`config.mk`:
```
export PLATFORM = asap7
export DESIGN_NAME = sd_dat_block_rx
export DESIGN_NICKNAME = d
export VERILOG_FILES = /design/src/rtl/sd_dat_block_rx.sv
export SDC_FILE = /design/constraint.sdc
export NUM_CORES = 1
export LEC_CHECK = 0
export BUFFER_PORTS_ARGS = -buffer_cell BUFx2_ASAP7_75t_R
export CORE_UTILIZATION = 55
export CORNER = TC
export CTS_CLUSTER_DIAMETER = 15
export DETAILED_ROUTE_END_ITERATION = 16
export GPL_TIMING_DRIVEN = 0
export MAX_ROUTING_LAYER = M5
export PLACE_DENSITY_LB_ADDON = 0.15
export SYNTH_ARGS = -nofsm -noshare
export SYNTH_HDL_FRONTEND = slang
export SYNTH_SLANG_ARGS = --single-unit
```
`constraint.sdc`:
```
# times in ps, capacitances in fF
create_clock -name clk -period 540 [get_ports clk]
set_input_delay 108 -clock clk [delete_from_list [all_inputs] [get_ports clk]]
set_output_delay 108 -clock clk [all_outputs]
set_load 0.5 [all_outputs]
```
`src/rtl/sd_dat_block_rx.sv`:
```
// SD-card DAT-line block receiver: start-bit search with timeout, byte assembly,
// per-lane CRC16-CCITT and end-bit checking for single- and multi-block reads.
module sd_dat_block_rx #(
    parameter int BUS_WIDTH   = 4,
    parameter int BLOCK_BYTES = 512,
    parameter int TIMEOUT     = 1000000,
    parameter int TAIL_CLKS   = 8
) (
    input  logic                           clk,
    input  logic                           rst_n,
    input  logic                           sdclk_rise,
    input  logic [3:0]                     sddat,
    input  logic                           start,
    input  logic [15:0]                    nblocks,
    input  logic                           abort,
    output logic                           busy,
    output logic                           outvalid,
    output logic [7:0]                     outbyte,
    output logic [$clog2(BLOCK_BYTES)-1:0] outaddr,
    output logic [15:0]                    outblk,
    output logic                           blk_done,
    output logic                           blk_crc_ok,
    output logic                           done,
    output logic                           err_timeout,
    output logic                           err_crc
);
    localparam int ADDR_W = $clog2(BLOCK_BYTES);
    localparam int WAIT_W = (TIMEOUT > 1) ? $clog2(TIMEOUT + 1) : 1;
    localparam int TAIL_W = (TAIL_CLKS > 1) ? $clog2(TAIL_CLKS) : 1;
    localparam int SH_W   = 8 - BUS_WIDTH;
    localparam logic [2:0] SUB_LAST = 3'(8 / BUS_WIDTH - 1);

    typedef enum logic [2:0] {IDLE, WAIT_START, DATA, CRC, ENDBIT, TAIL} state_t;

    state_t                     state_reg, state_next;
    logic [15:0]                nblk_reg, nblk_next;
    logic [WAIT_W-1:0]          wait_reg, wait_next;
    logic [SH_W-1:0]            shift_reg, shift_next;
    logic [2:0]                 sub_reg, sub_next;
    logic [ADDR_W-1:0]          byte_reg, byte_next;
    logic [3:0]                 bit_reg, bit_next;
    logic [TAIL_W-1:0]          tail_reg, tail_next;
    logic                       ok_reg, ok_next;
    logic [BUS_WIDTH-1:0][15:0] crc_reg, crc_next, crc_fed, crc_shl;

    logic                       busy_next, outvalid_next, blk_done_next, blk_crc_ok_next;
    logic                       done_next, err_timeout_next, err_crc_next;
    logic [7:0]                 outbyte_next;
    logic [ADDR_W-1:0]          outaddr_next;
    logic [15:0]                outblk_next;

    logic [BUS_WIDTH-1:0]       lanes;
    logic [BUS_WIDTH-1:0]       lane_crc_bad;
    logic [7:0]                 byte_asm;
    logic                       block_ok;
    logic                       unused_lanes;

    assign lanes        = sddat[BUS_WIDTH-1:0];
    assign unused_lanes = &{1'b0, sddat};
    // Data arrives MSB first, so new lane bits always enter at the bottom.
    assign byte_asm     = {shift_reg, lanes};
    assign block_ok     = ok_reg & (&lanes);

    genvar gi;
    generate
        for (gi = 0; gi < BUS_WIDTH; gi++) begin : g_lane
            assign crc_fed[gi] = {crc_reg[gi][14:0], 1'b0}
                               ^ (((crc_reg[gi][15] ^ lanes[gi]) == 1'b1) ? 16'h1021 : 16'h0000);
            // During the CRC phase the computed value is shifted out MSB first and compared.
            assign crc_shl[gi]      = {crc_reg[gi][14:0], 1'b0};
            assign lane_crc_bad[gi] = crc_reg[gi][15] ^ lanes[gi];
        end
    endgenerate

    always_comb begin
        state_next       = state_reg;
        nblk_next        = nblk_reg;
        wait_next        = wait_reg;
        shift_next       = shift_reg;
        sub_next         = sub_reg;
        byte_next        = byte_reg;
        bit_next         = bit_reg;
        tail_next        = tail_reg;
        ok_next          = ok_reg;
        crc_next         = crc_reg;
        outvalid_next    = 1'b0;
        outbyte_next     = outbyte;
        outaddr_next     = outaddr;
        outblk_next      = outblk;
        blk_done_next    = 1'b0;
        blk_crc_ok_next  = 1'b0;
        done_next        = 1'b0;
        err_timeout_next = err_timeout;
        err_crc_next     = err_crc;

        if (abort) begin
            state_next = IDLE;
        end else begin
            case (state_reg)
                IDLE: begin
                    if (start) begin
                        nblk_next        = (nblocks == 16'd0) ? 16'd1 : nblocks;
                        err_timeout_next = 1'b0;
                        err_crc_next     = 1'b0;
                        outblk_next      = 16'd0;
                        wait_next        = '0;
                        state_next       = WAIT_START;
                    end
                end
                WAIT_START: begin
                    if (sdclk_rise) begin
                        if (~|lanes) begin
                            crc_next   = '0;
                            shift_next = '0;
                            sub_next   = 3'd0;
                            byte_next  = '0;
                            ok_next    = 1'b1;
                            state_next = DATA;
                        end else if (wait_reg == WAIT_W'(TIMEOUT)) begin
                            err_timeout_next = 1'b1;
                            done_next        = 1'b1;
                            state_next       = IDLE;
                        end else begin
                            wait_next = wait_reg + 1'b1;
                        end
                    end
                end
                DATA: begin
                    if (sdclk_rise) begin
                        crc_next   = crc_fed;
                        shift_next = byte_asm[SH_W-1:0];
                        if (sub_reg == SUB_LAST) begin
                            sub_next      = 3'd0;
                            outvalid_next = 1'b1;
                            outbyte_next  = byte_asm;
                            outaddr_next  = byte_reg;
                            byte_next     = byte_reg + 1'b1;
                            if (byte_reg == ADDR_W'(BLOCK_BYTES - 1)) begin
                                bit_next   = 4'd0;
                                state_next = CRC;
                            end
                        end else begin
                            sub_next = sub_reg + 1'b1;
                        end
                    end
                end
                CRC: begin
                    if (sdclk_rise) begin
                        crc_next = crc_shl;
                        if (|lane_crc_bad) begin
                            ok_next = 1'b0;
                        end
                        bit_next = bit_reg + 1'b1;
                        if (bit_reg == 4'd15) begin
                            state_next = ENDBIT;
                        end
                    end
                end
                ENDBIT: begin
                    if (sdclk_rise) begin
                        blk_done_next   = 1'b1;
                        blk_crc_ok_next = block_ok;
                        if (!block_ok) begin
                            err_crc_next = 1'b1;
                        end
                        if (outblk == nblk_reg - 16'd1) begin
                            if (TAIL_CLKS == 0) begin
                                done_next  = 1'b1;
                                state_next = IDLE;
                            end else begin
                                tail_next  = '0;
                                state_next = TAIL;
                            end
                        end else begin
                            outblk_next = outblk + 16'd1;
                            wait_next   = '0;
                            state_next  = WAIT_START;
                        end
                    end
                end
                TAIL: begin
                    if (sdclk_rise) begin
                        if (tail_reg == TAIL_W'(TAIL_CLKS - 1)) begin
                            done_next  = 1'b1;
                            state_next = IDLE;
                        end else begin
                            tail_next = tail_reg + 1'b1;
                        end
                    end
                end
                default: state_next = IDLE;
            endcase
        end

        busy_next = (state_next != IDLE);
    end

    always_ff @(posedge clk or negedge rst_n) begin
        if (!rst_n) begin
            state_reg   <= IDLE;
            nblk_reg    <= 16'd0;
            wait_reg    <= '0;
            shift_reg   <= '0;
            sub_reg     <= 3'd0;
            byte_reg    <= '0;
            bit_reg     <= 4'd0;
            tail_reg    <= '0;
            ok_reg      <= 1'b0;
            crc_reg     <= '0;
            busy        <= 1'b0;
            outvalid    <= 1'b0;
            outbyte     <= 8'd0;
            outaddr     <= '0;
            outblk      <= 16'd0;
            blk_done    <= 1'b0;
            blk_crc_ok  <= 1'b0;
            done        <= 1'b0;
            err_timeout <= 1'b0;
            err_crc     <= 1'b0;
        end else begin
            state_reg   <= state_next;
            nblk_reg    <= nblk_next;
            wait_reg    <= wait_next;
            shift_reg   <= shift_next;
            sub_reg     <= sub_next;
            byte_reg    <= byte_next;
            bit_reg     <= bit_next;
            tail_reg    <= tail_next;
            ok_reg      <= ok_next;
            crc_reg     <= crc_next;
            busy        <= busy_next;
            outvalid    <= outvalid_next;
            outbyte     <= outbyte_next;
            outaddr     <= outaddr_next;
            outblk      <= outblk_next;
            blk_done    <= blk_done_next;
            blk_crc_ok  <= blk_crc_ok_next;
            done        <= done_next;
            err_timeout <= err_timeout_next;
            err_crc     <= err_crc_next;
        end
    end

endmodule

```
==> out/results.ini, run 1 <==
[timing]
hold_violations = 0
worst_slew_pin_slew_ps = 136
fin_crit_ps = 437
rsz0062_at_grt = false
fin_setup_tns_ps = 0
clock_skew_ps = 6.64
slew_violations = 0
setup_viol_count_final = 0
slew_headroom_pct = 57.5
fin_crit_sh_pct = 80.9
fmax_mhz = 2290

[detailed_routing]
vias = 9262
wl_per_cell_um = 1.93
vias_per_cell = 7.22
drtAntennaViolNets = 0
drc = 0
drt_iter0_drc = 214
routed_wl_um = 2470
first_pass_iters = 4

[global_route]
track_usage_pct = 13.0
gr-total-overflow = 0
grt_pass1_vias = 8053
grt_first_pass_wirelength_um = 4000
grt_max_degree = 62

[yosys]
netlist_area_um2 = 133
async_flop_share_pct = 100
synth-xor-area-share_pct = 4.09
synth_adder_area_share_pct = 0
synth.area.top_cells = DFFASRHQNx1 (47%), OAI21x1 (8.1%), OR3x1 (6.4%), OA21x2 (3.1%), XNOR2x2 (3.1%)
synth-simple-area-share_pct = 23.3
synthDistinctLibCells = 33
synth.largest_area_cell = DFFASRHQNx1
ys_warn_count = 1
syn_avg_cell_area_um2 = 0.148
synth_compound_area_share_pct = 19.3
synth_top_area_share_pct = 47.4
postSynthCellCount = 904
synth_ff_type = DFFASRHQNx1
synth_seq_area_share_pct = 47.4
synth-seq-cells = 167
synth_comb_area_leader = simple AND/OR/NAND/NOR gates

[worst_setup_path]
cp.arrival_ps = 499
endpoint = outblk[5]$_DFFE_PN0P_
worst_setup_path_start_kind = flip-flop
critPathMaxFanout = 10
r2r_cells = 8
rrSetupSlack_ps = 103
crit_path_top_delay_cell = DFFASRHQNx1
path_depth = 8
r2r-start = nblk_reg[1]$_DFFE_PN0P_
cp_cell_sequence = AND4x1, AND5x1, XOR2x2, OR5x1, OR4x1, BUFx2, OA211x2, OAI22x1
critPathCaptureType = flip-flop
startpoint = nblk_reg[1]$_DFFE_PN0P_
cp.required_ps = 602
r2r-end = outblk[5]$_DFFE_PN0P_
cp_top_family = simple AND/OR/NAND/NOR gates
crit_type = reg -> reg
timing.critical_path.buf_inv = 1
crit_path_max_incr_delay_ps = 82

[clocking]
postCtsSetupRepairBufs = 0
cts_tree = built
post_cts_resized = 0
clockBufferDepth = 2
htreeDepth = 4
hold_buffers = 0
cts_root_buf = BUFx4
path_clk_slew_ps = 18
cts.sinks = 167
clk_latency_ps = 87
numCtsBuffers = 17

[power_and_ir_drop]
power_mw = 1.04
power_density_mw_per_mm2 = 6670
power.leakage_nw = 108
ir_worst_vdd_mv = 3.18

[placement]
dp.cells = 1250
placed_area_um2 = 150
io_buffers = 64
dp.final_hpwl_um = 1800
gp_congestion = 0.593

[floorplan]
fp.coreArea_um2 = 239
fp.dieArea_um2 = 309
start_util_pct = 55.8
die_x_um = 17.6
rows = 57
design.portCount = 65
die_h_um = 17.6

[min_path]
worstHoldPathType = in -> async

[final_layout]
fillCellCount = 1267
nNetsFinal = 1180
final_cells = 1282
post_route_cells_drive_above_1_share_pct = 25.8
final_area_um2 = 156
largest_register_ffs = 64
diodes = 0
area_delta_synth_final_pct = 16.7

[job]
max_cap_viol_count = 0

[run_status]
status = finished clean

-- synth_stat cells, drive strengths merged (25+ instances only) --
master	n
NOR2	30
XNOR2	26
DFFASRHQN	167
OR4	29
NAND2	46
OA21	41
OR3	97
AND2	37
BUF	57
AND3	27
AO21	45
AND4	25
OAI21	93
INV	82
-- per-stage QoR --
stage / utilization, % / hold slack (ps) / setup slack [ps]
after global routing: 65.1 / 33.6 / 91.4
after detailed placement: 62.5 / 55.6 / 109
after floorplan: - / 53.9 / 137
after CTS: 65.1 / 37.5 / 106
final: 65.1 / 35.9 / 103
after global placement: 62.1 / 55.1 / 108
-- worst min-delay path by stage --
stage                               to  cells past startpoint               startpoint  slack [ps]
2_1_floorplan  crc_reg[12]$_DFFE_PN0P_                      1  crc_reg[12]$_DFFE_PN0P_          54
3_3_place_gp   crc_reg[10]$_DFFE_PN0P_                      1  crc_reg[10]$_DFFE_PN0P_          55
3_5_place_dp   crc_reg[56]$_DFFE_PN0P_                      1  crc_reg[56]$_DFFE_PN0P_          56
4_1_cts        wait_reg[5]$_DFFE_PN0P_                      1                    rst_n          37
5_1_grt        wait_reg[5]$_DFFE_PN0P_                      1                    rst_n          34
6_report       wait_reg[5]$_DFFE_PN0P_                      1                    rst_n          36
-- routing by layer --
| metal | GRT usage, % | vias up | routed length, um |
|---|---|---|---|
| M1 | - | 3482 | - |
| M2 | 25.1 | 5256 | 980 |
| M3 | 19.5 | 483 | 1230 |
| M4 | 2.30 | 41 | 208 |
| M5 | 2.02 | 0 | 46 |
| M6 | - | 0 | 0 |
| M7 | - | - | 0 |
-- logic make-up after synthesis --
| logic type | after synthesis |
|---|---|
| other | 1 |
| AO/OA/AOI/OAI | 228 |
| buffers and inverters | 139 |
| XOR/XNOR | 34 |
| AND/OR/NAND/NOR | 335 |
| flip-flops | 167 |
-- where the power goes --
| group | total, mW | internal, mW | switching [mW] |
|---|---|---|---|
| registers | 0.467 | 0.391 | 0.0755 |
| clock network | 0.311 | 0.148 | 0.163 |
| logic | 0.260 | 0.139 | 0.121 |
| total | 1.04 | 0.678 | 0.360 |
-- final cells by class --
class,instances,area (um^2),area share (%)
well taps,114,3.32,2.13
multi-input cells,597,62.3,40.0
clock buffers,17,3.37,2.16
flip-flops and latches,167,63.3,40.7
plain buffers,57,4.23,2.72
tie cells,167,7.30,4.69
clock inverters,15,2.71,1.74
inverters,82,3.59,2.30
repair buffers,66,5.58,3.59
-- layout by cell type (no fill, tap or decap), drive strengths merged, types with 21 or more instances in the layout --
master     instances
DFFASRHQN        167
TIEHI            167
BUF              140
OR3               97
OAI21             93
INV               92
NAND2             46
AO21              45
OA21              41
AND2              37
NOR2              30
OR4               29
AND3              27
XNOR2             26
AND4              25
OR2               21
(Power assumes the default switching activity.)
==> run 2, diff against run 1 <==
==> constraint.sdc (replaced) <==
# times in ps, capacitances in fF
create_clock -name clk -period 400 [get_ports clk]
set_input_delay 80 -clock clk [delete_from_list [all_inputs] [get_ports clk]]
set_output_delay 80 -clock clk [all_outputs]
set_load 0.5 [all_outputs]
==> run 2 against run 1 <==
Clock power up 33%. Critical path depth up 1. Via count up 1.6%. Global-route usage up 0.23 points. Critical path type unchanged. Largest cell class unchanged. Largest power group unchanged. Highest routed layer unchanged.
==> out/results.ini, run 2 (synthesis gave the netlist of run 1 again) <==
[timing]
fin_crit_sh_pct = 99.5
worst_slack_ps = 2.13
slew_headroom_pct = 64.3
worst_slew_pin_slew_ps = 114
hold_violations = 0
clock_skew_ps = 6.94
hold_ws_ps = 14.1
fmax_mhz = 2510
fin_crit_ps = 398
setup_viol_count_final = 0
slew_violations = 0
rsz0062_at_grt = true

[placement]
io_buffers = 64
dp.final_hpwl_um = 1810
dp_slack_ps = -27.1
placed_area_um2 = 150
gp_congestion = 0.598
dp.cells = 1250

[worst_setup_path]
cp.arrival_ps = 460
cp_cell_sequence = AND4x2, AND5x2, XOR2x2, OR5x1, OR4x1, BUFx6f, BUFx6f, OA211x2, OAI22x1
cp_top_family = simple AND/OR/NAND/NOR gates
worst_setup_path_start_kind = flip-flop
critPathMaxFanout = 6
r2r_cells = 9
path_depth = 9
cp.required_ps = 462
crit_path_max_incr_delay_ps = 69
crit_path_top_delay_cell = DFFASRHQNx1
timing.critical_path.buf_inv = 2
crit_type = reg -> reg
critPathCaptureType = flip-flop
worst_path_most_repeated_cell = BUFx6f

[global_route]
grt_pass1_vias = 8534
grt_max_degree = 76
track_usage_pct = 13.2
gr-total-overflow = 0
grt_first_pass_wirelength_um = 4100

[floorplan]
die_x_um = 17.6
fp.coreArea_um2 = 239
start_util_pct = 55.8
die_h_um = 17.6
design.portCount = 65
rows = 57
fp.dieArea_um2 = 309

[clocking]
cts.sinks = 167
clk_latency_ps = 86
numCtsBuffers = 17
cts_root_buf = BUFx4
path_clk_slew_ps = 19
cts_tree = built
htreeDepth = 4
clockBufferDepth = 2

[final_layout]
postLayoutCoreUtil_pct = 66.0
nNetsFinal = 1201
diodes = 0
fillCellCount = 1279
area_delta_synth_final_pct = 18.3
final_area_um2 = 158
final_cells = 1303
ff_latch_area_um2 = 63.3
largest_register_ffs = 64
post_route_cells_drive_above_1_share_pct = 27.4
multi_input_area_um2 = 62.7
most-common-layout-cells = DFFASRHQNx1 (167), TIEHIx1 (167), BUFx2 (115)

[power_and_ir_drop]
power_density_mw_per_mm2 = 8960
power.leakage_nw = 112
ir_worst_vdd_mv = 4.05

[detailed_routing]
wl_m3_um = 1310
drtAntennaViolNets = 0
wl_per_cell_um = 1.95
vias_per_cell = 7.22
wl_m4_um = 210
routed_wl_um = 2540
drt-m2-wl_um = 972
first_pass_iters = 4
vias = 9413
drt_iter0_drc = 223
drc = 0

[job]
max_cap_viol_count = 0

[min_path]
whs_path_depth = 2
worstHoldPathType = in -> reg

[run_status]
status = finished clean

==> run 2: power breakdown <==
group	switching, mW	internal (mW)
clock network	0.210	0.205
registers	0.0986	0.528
logic	0.173	0.200
total	0.481	0.933
==> run 2: what timing repair did <==
action                                  4_1_cts  5_1_grt
gates resized for setup                       4       11
pin swaps                                     2       13
endpoints found under the setup margin       31       25
setup buffers                                12        8
hold endpoints to repair                      0        1
hold buffers                                  0        1
==> run 2: area by class of cell <==
type | count | share of cell area, %
sequential | 167 | 40.1
multi-input combinational | 597 | 39.7
timing repair buffer | 87 | 4.80
tie | 167 | 4.63
buffer | 57 | 2.78
inverter | 82 | 2.27
clock buffer | 18 | 2.26
tap | 114 | 2.10
clock inverter | 14 | 1.40
==> run 2: per-layer routing <==
metal	global-route usage [%]	up-vias	share of wire [%]
M6	-	0	0
M7	-	-	0
M4	2.44	41	8.3
M2	24.5	5368	38
M3	20.8	481	52
M5	1.75	0	1.7
M1	-	3523	-
==> run 2: path summary, 6_finish.rpt <==
kind	from	end	slack, ps
max	nblk_reg[1]$_DFFE_PN0P_	outblk[13]$_DFFE_PN0P_	2
min	nblocks[8]	nblk_reg[8]$_DFFE_PN0P_	14
max reg2reg	nblk_reg[1]$_DFFE_PN0P_	outblk[13]$_DFFE_PN0P_	2
min reg2reg	crc_reg[10]$_DFFE_PN0P_	crc_reg[10]$_DFFE_PN0P_	55
max in group asynchronous	rst_n	crc_reg[60]$_DFFE_PN0P_	262
min in group asynchronous	rst_n	wait_reg[4]$_DFFE_PN0P_	14
==> run 2: stage by stage <==
stage | setup TNS (ps) | power (mW)
4_1_cts | 0 | 1.41
2_1_floorplan | 0 | 0.926
6_report | 0 | 1.41
3_3_place_gp | -397 | 0.984
5_1_grt | -17.6 | 1.46
3_5_place_dp | -389 | 0.991
==> run 3, diff against run 2 <==
--- a/config.mk
+++ b/config.mk
@@ -12,7 +12,7 @@
 export DETAILED_ROUTE_END_ITERATION = 16
 export GPL_TIMING_DRIVEN = 0
 export MAX_ROUTING_LAYER = M5
-export PLACE_DENSITY_LB_ADDON = 0.15
+export PLACE_DENSITY = 0.84
 export SYNTH_ARGS = -nofsm -noshare
 export SYNTH_HDL_FRONTEND = slang
 export SYNTH_SLANG_ARGS = --single-unit
==> constraint.sdc (replaced) <==
# times in ps, capacitances in fF
create_clock -name clk -period 400 [get_ports clk]
set_input_delay 80 -clock clk [delete_from_list [all_inputs] [get_ports clk]]
set_output_delay 80 -clock clk [all_outputs]
set_load 1 [all_outputs]
==> run 3 against run 2 <==
First-iteration DRC count shrank 15%. Sequential share of layout area up 0.35 points. Routed wire length increased by 1.3%. Register-to-register slack better by 6 ps. Hold slack worse by 11 ps. Count of clock-buffer cells in the layout increased by 5. Global-route usage is 0.34 points higher. Critical path depth did not move. Largest power group unchanged. Highest routed layer unchanged.
==> out/results.ini, run 3 (synthesis gave the netlist of run 1 again) <==
[run_status]
status = finished clean

[clocking]
cts_root_buf = BUFx4
clk_latency_ps = 87
hold_buffers = 0
cts.sinks = 167
cts_tree = built
path_clk_slew_ps = 19
numCtsBuffers = 17
clockBufferDepth = 2
htreeDepth = 4

[power_and_ir_drop]
power_mw = 1.42
ir_worst_vdd_mv = 4.34
power.leakage_nw = 111
power_density_mw_per_mm2 = 9090

[timing]
fin_crit_ps = 392
fin_crit_sh_pct = 97.9
hold_violations = 0
slew_headroom_pct = 58.0
setup_viol_count_final = 0
fmax_mhz = 2550
worst_slew_pin_slew_ps = 134
hold_ws_ps = 3.42
slew_violations = 0
clock_skew_ps = 6.71

[worst_setup_path]
cp.arrival_ps = 454
worst_setup_path_start_kind = flip-flop
cp.required_ps = 463
rrSetupSlack_ps = 8
crit_type = reg -> reg
critPathCaptureType = flip-flop
r2r-end = outblk[11]$_DFFE_PN0P_
critPathMaxFanout = 10
r2r_cells = 9
r2r-start = nblk_reg[1]$_DFFE_PN0P_

[detailed_routing]
vias_per_cell = 7.30
drc = 0
drt_iter0_drc = 190
drtAntennaViolNets = 0
wl_per_cell_um = 1.98
vias = 9478
routed_wl_um = 2570
first_pass_iters = 4

[final_layout]
diodes = 0
area_delta_synth_final_pct = 17.3
post_route_cells_drive_above_1_share_pct = 27.1
most-common-layout-cells = DFFASRHQNx1 (167), TIEHIx1 (167), BUFx2 (117)
largest_register_ffs = 64
nNetsFinal = 1197

[global_route]
gr-total-overflow = 0
grt_pass1_vias = 8559
grt_first_pass_wirelength_um = 4200
track_usage_pct = 13.5
grt_max_degree = 73

[floorplan]
design.portCount = 65
die_h_um = 17.6
rows = 57
die_x_um = 17.6
fp.dieArea_um2 = 309
fp.coreArea_um2 = 239
start_util_pct = 55.8

[job]
max_cap_viol_count = 0

[placement]
io_buffers = 64
dp.final_hpwl_um = 1840
gp_congestion = 0.605

[min_path]
worstHoldPathType = in -> async

run 3: cell types whose count changed in the layout (fill, tap and decap cells not counted), moves of 2 or more:
cell / before / now
BUFx6f: 5 / 2
CKINVDCx5p33: 3 / 0
INVx3: 4 / 1
BUFx2: 115 / 117
BUFx8: 0 / 2
INVx6: 0 / 2
run 3: cell type report:
class / count / area, um^2
fillers: 1207 / 82.8
flip-flops and latches: 167 / 63.3
multi-input cells: 597 / 62.5
tie cells: 167 / 7.30
repair buffers: 83 / 7.07
plain buffers: 57 / 4.37
clock buffers: 23 / 4.27
inverters: 82 / 3.59
well taps: 114 / 3.32
clock inverters: 8 / 0.773
run 3: worst max-delay path, cell delays in order (launching register included):
cell and delay [ps]:
DFFASRHQNx1 70, AND4x2 47, BUFx3 21, XNOR2x2 33, AO221x1 37, AO211x2 27, OR4x1 50, BUFx6f 28
OA211x2 40, OAI22x1 14
run 3: stage by stage:
step,worst slack (ps),area [um^2],instances,util (%),TNS [ps]
5_1_grt,-0.0321,157,1298,65.4,-0.0321
4_1_cts,3.41,156,1293,65.1,0
2_1_floorplan,1.07,141,1070,-,0
3_5_place_dp,-27.9,150,1250,62.5,-410
3_3_place_gp,-25.7,149,1248,62.1,-331
6_report,8.25,157,1298,65.4,0
run 3: how the worst max path moves through the flow:
| stage | from | to | cells past startpoint |
|---|---|---|---|
| global placement | nblk_reg[1]$_DFFE_PN0P_ | outblk[13]$_DFFE_PN0P_ | 8 |
| CTS | nblk_reg[1]$_DFFE_PN0P_ | outblk[12]$_DFFE_PN0P_ | 8 |
| floorplan | nblk_reg[1]$_DFFE_PN0P_ | outblk[10]$_DFFE_PN0P_ | 8 |
| finish | nblk_reg[1]$_DFFE_PN0P_ | outblk[11]$_DFFE_PN0P_ | 9 |
| detailed placement | nblk_reg[1]$_DFFE_PN0P_ | outblk[13]$_DFFE_PN0P_ | 8 |
| global route | nblk_reg[4]$_DFFE_PN0P_ | outblk[11]$_DFFE_PN0P_ | 8 |
run 3: timing repair:
item | CTS | global route
pin swaps | 2 | 2
resized for setup | 3 | 6
gates cloned | 0 | 0
setup buffers | 12 | 5
endpoints found under the setup margin | 31 | 29
run 3: metal layers:
| metal | vias up | share of wire [%] | GRT usage (%) | routed length, um |
|---|---|---|---|---|
| M1 | 3514 | - | - | - |
| M2 | 5351 | 36 | 25.1 | 926 |
| M3 | 571 | 52 | 21.3 | 1330 |
| M4 | 42 | 10 | 2.46 | 257 |
| M5 | 0 | 2.0 | 2.02 | 51 |
| M6 | 0 | 0 | - | 0 |
| M7 | - | 0 | - | 0 |
run 3: where the power goes:
part / switching (mW) / total [mW] / internal [mW]
Combinational: 0.175 / 0.374 / 0.199
Sequential: 0.0986 / 0.627 / 0.529
Clock: 0.194 / 0.422 / 0.228
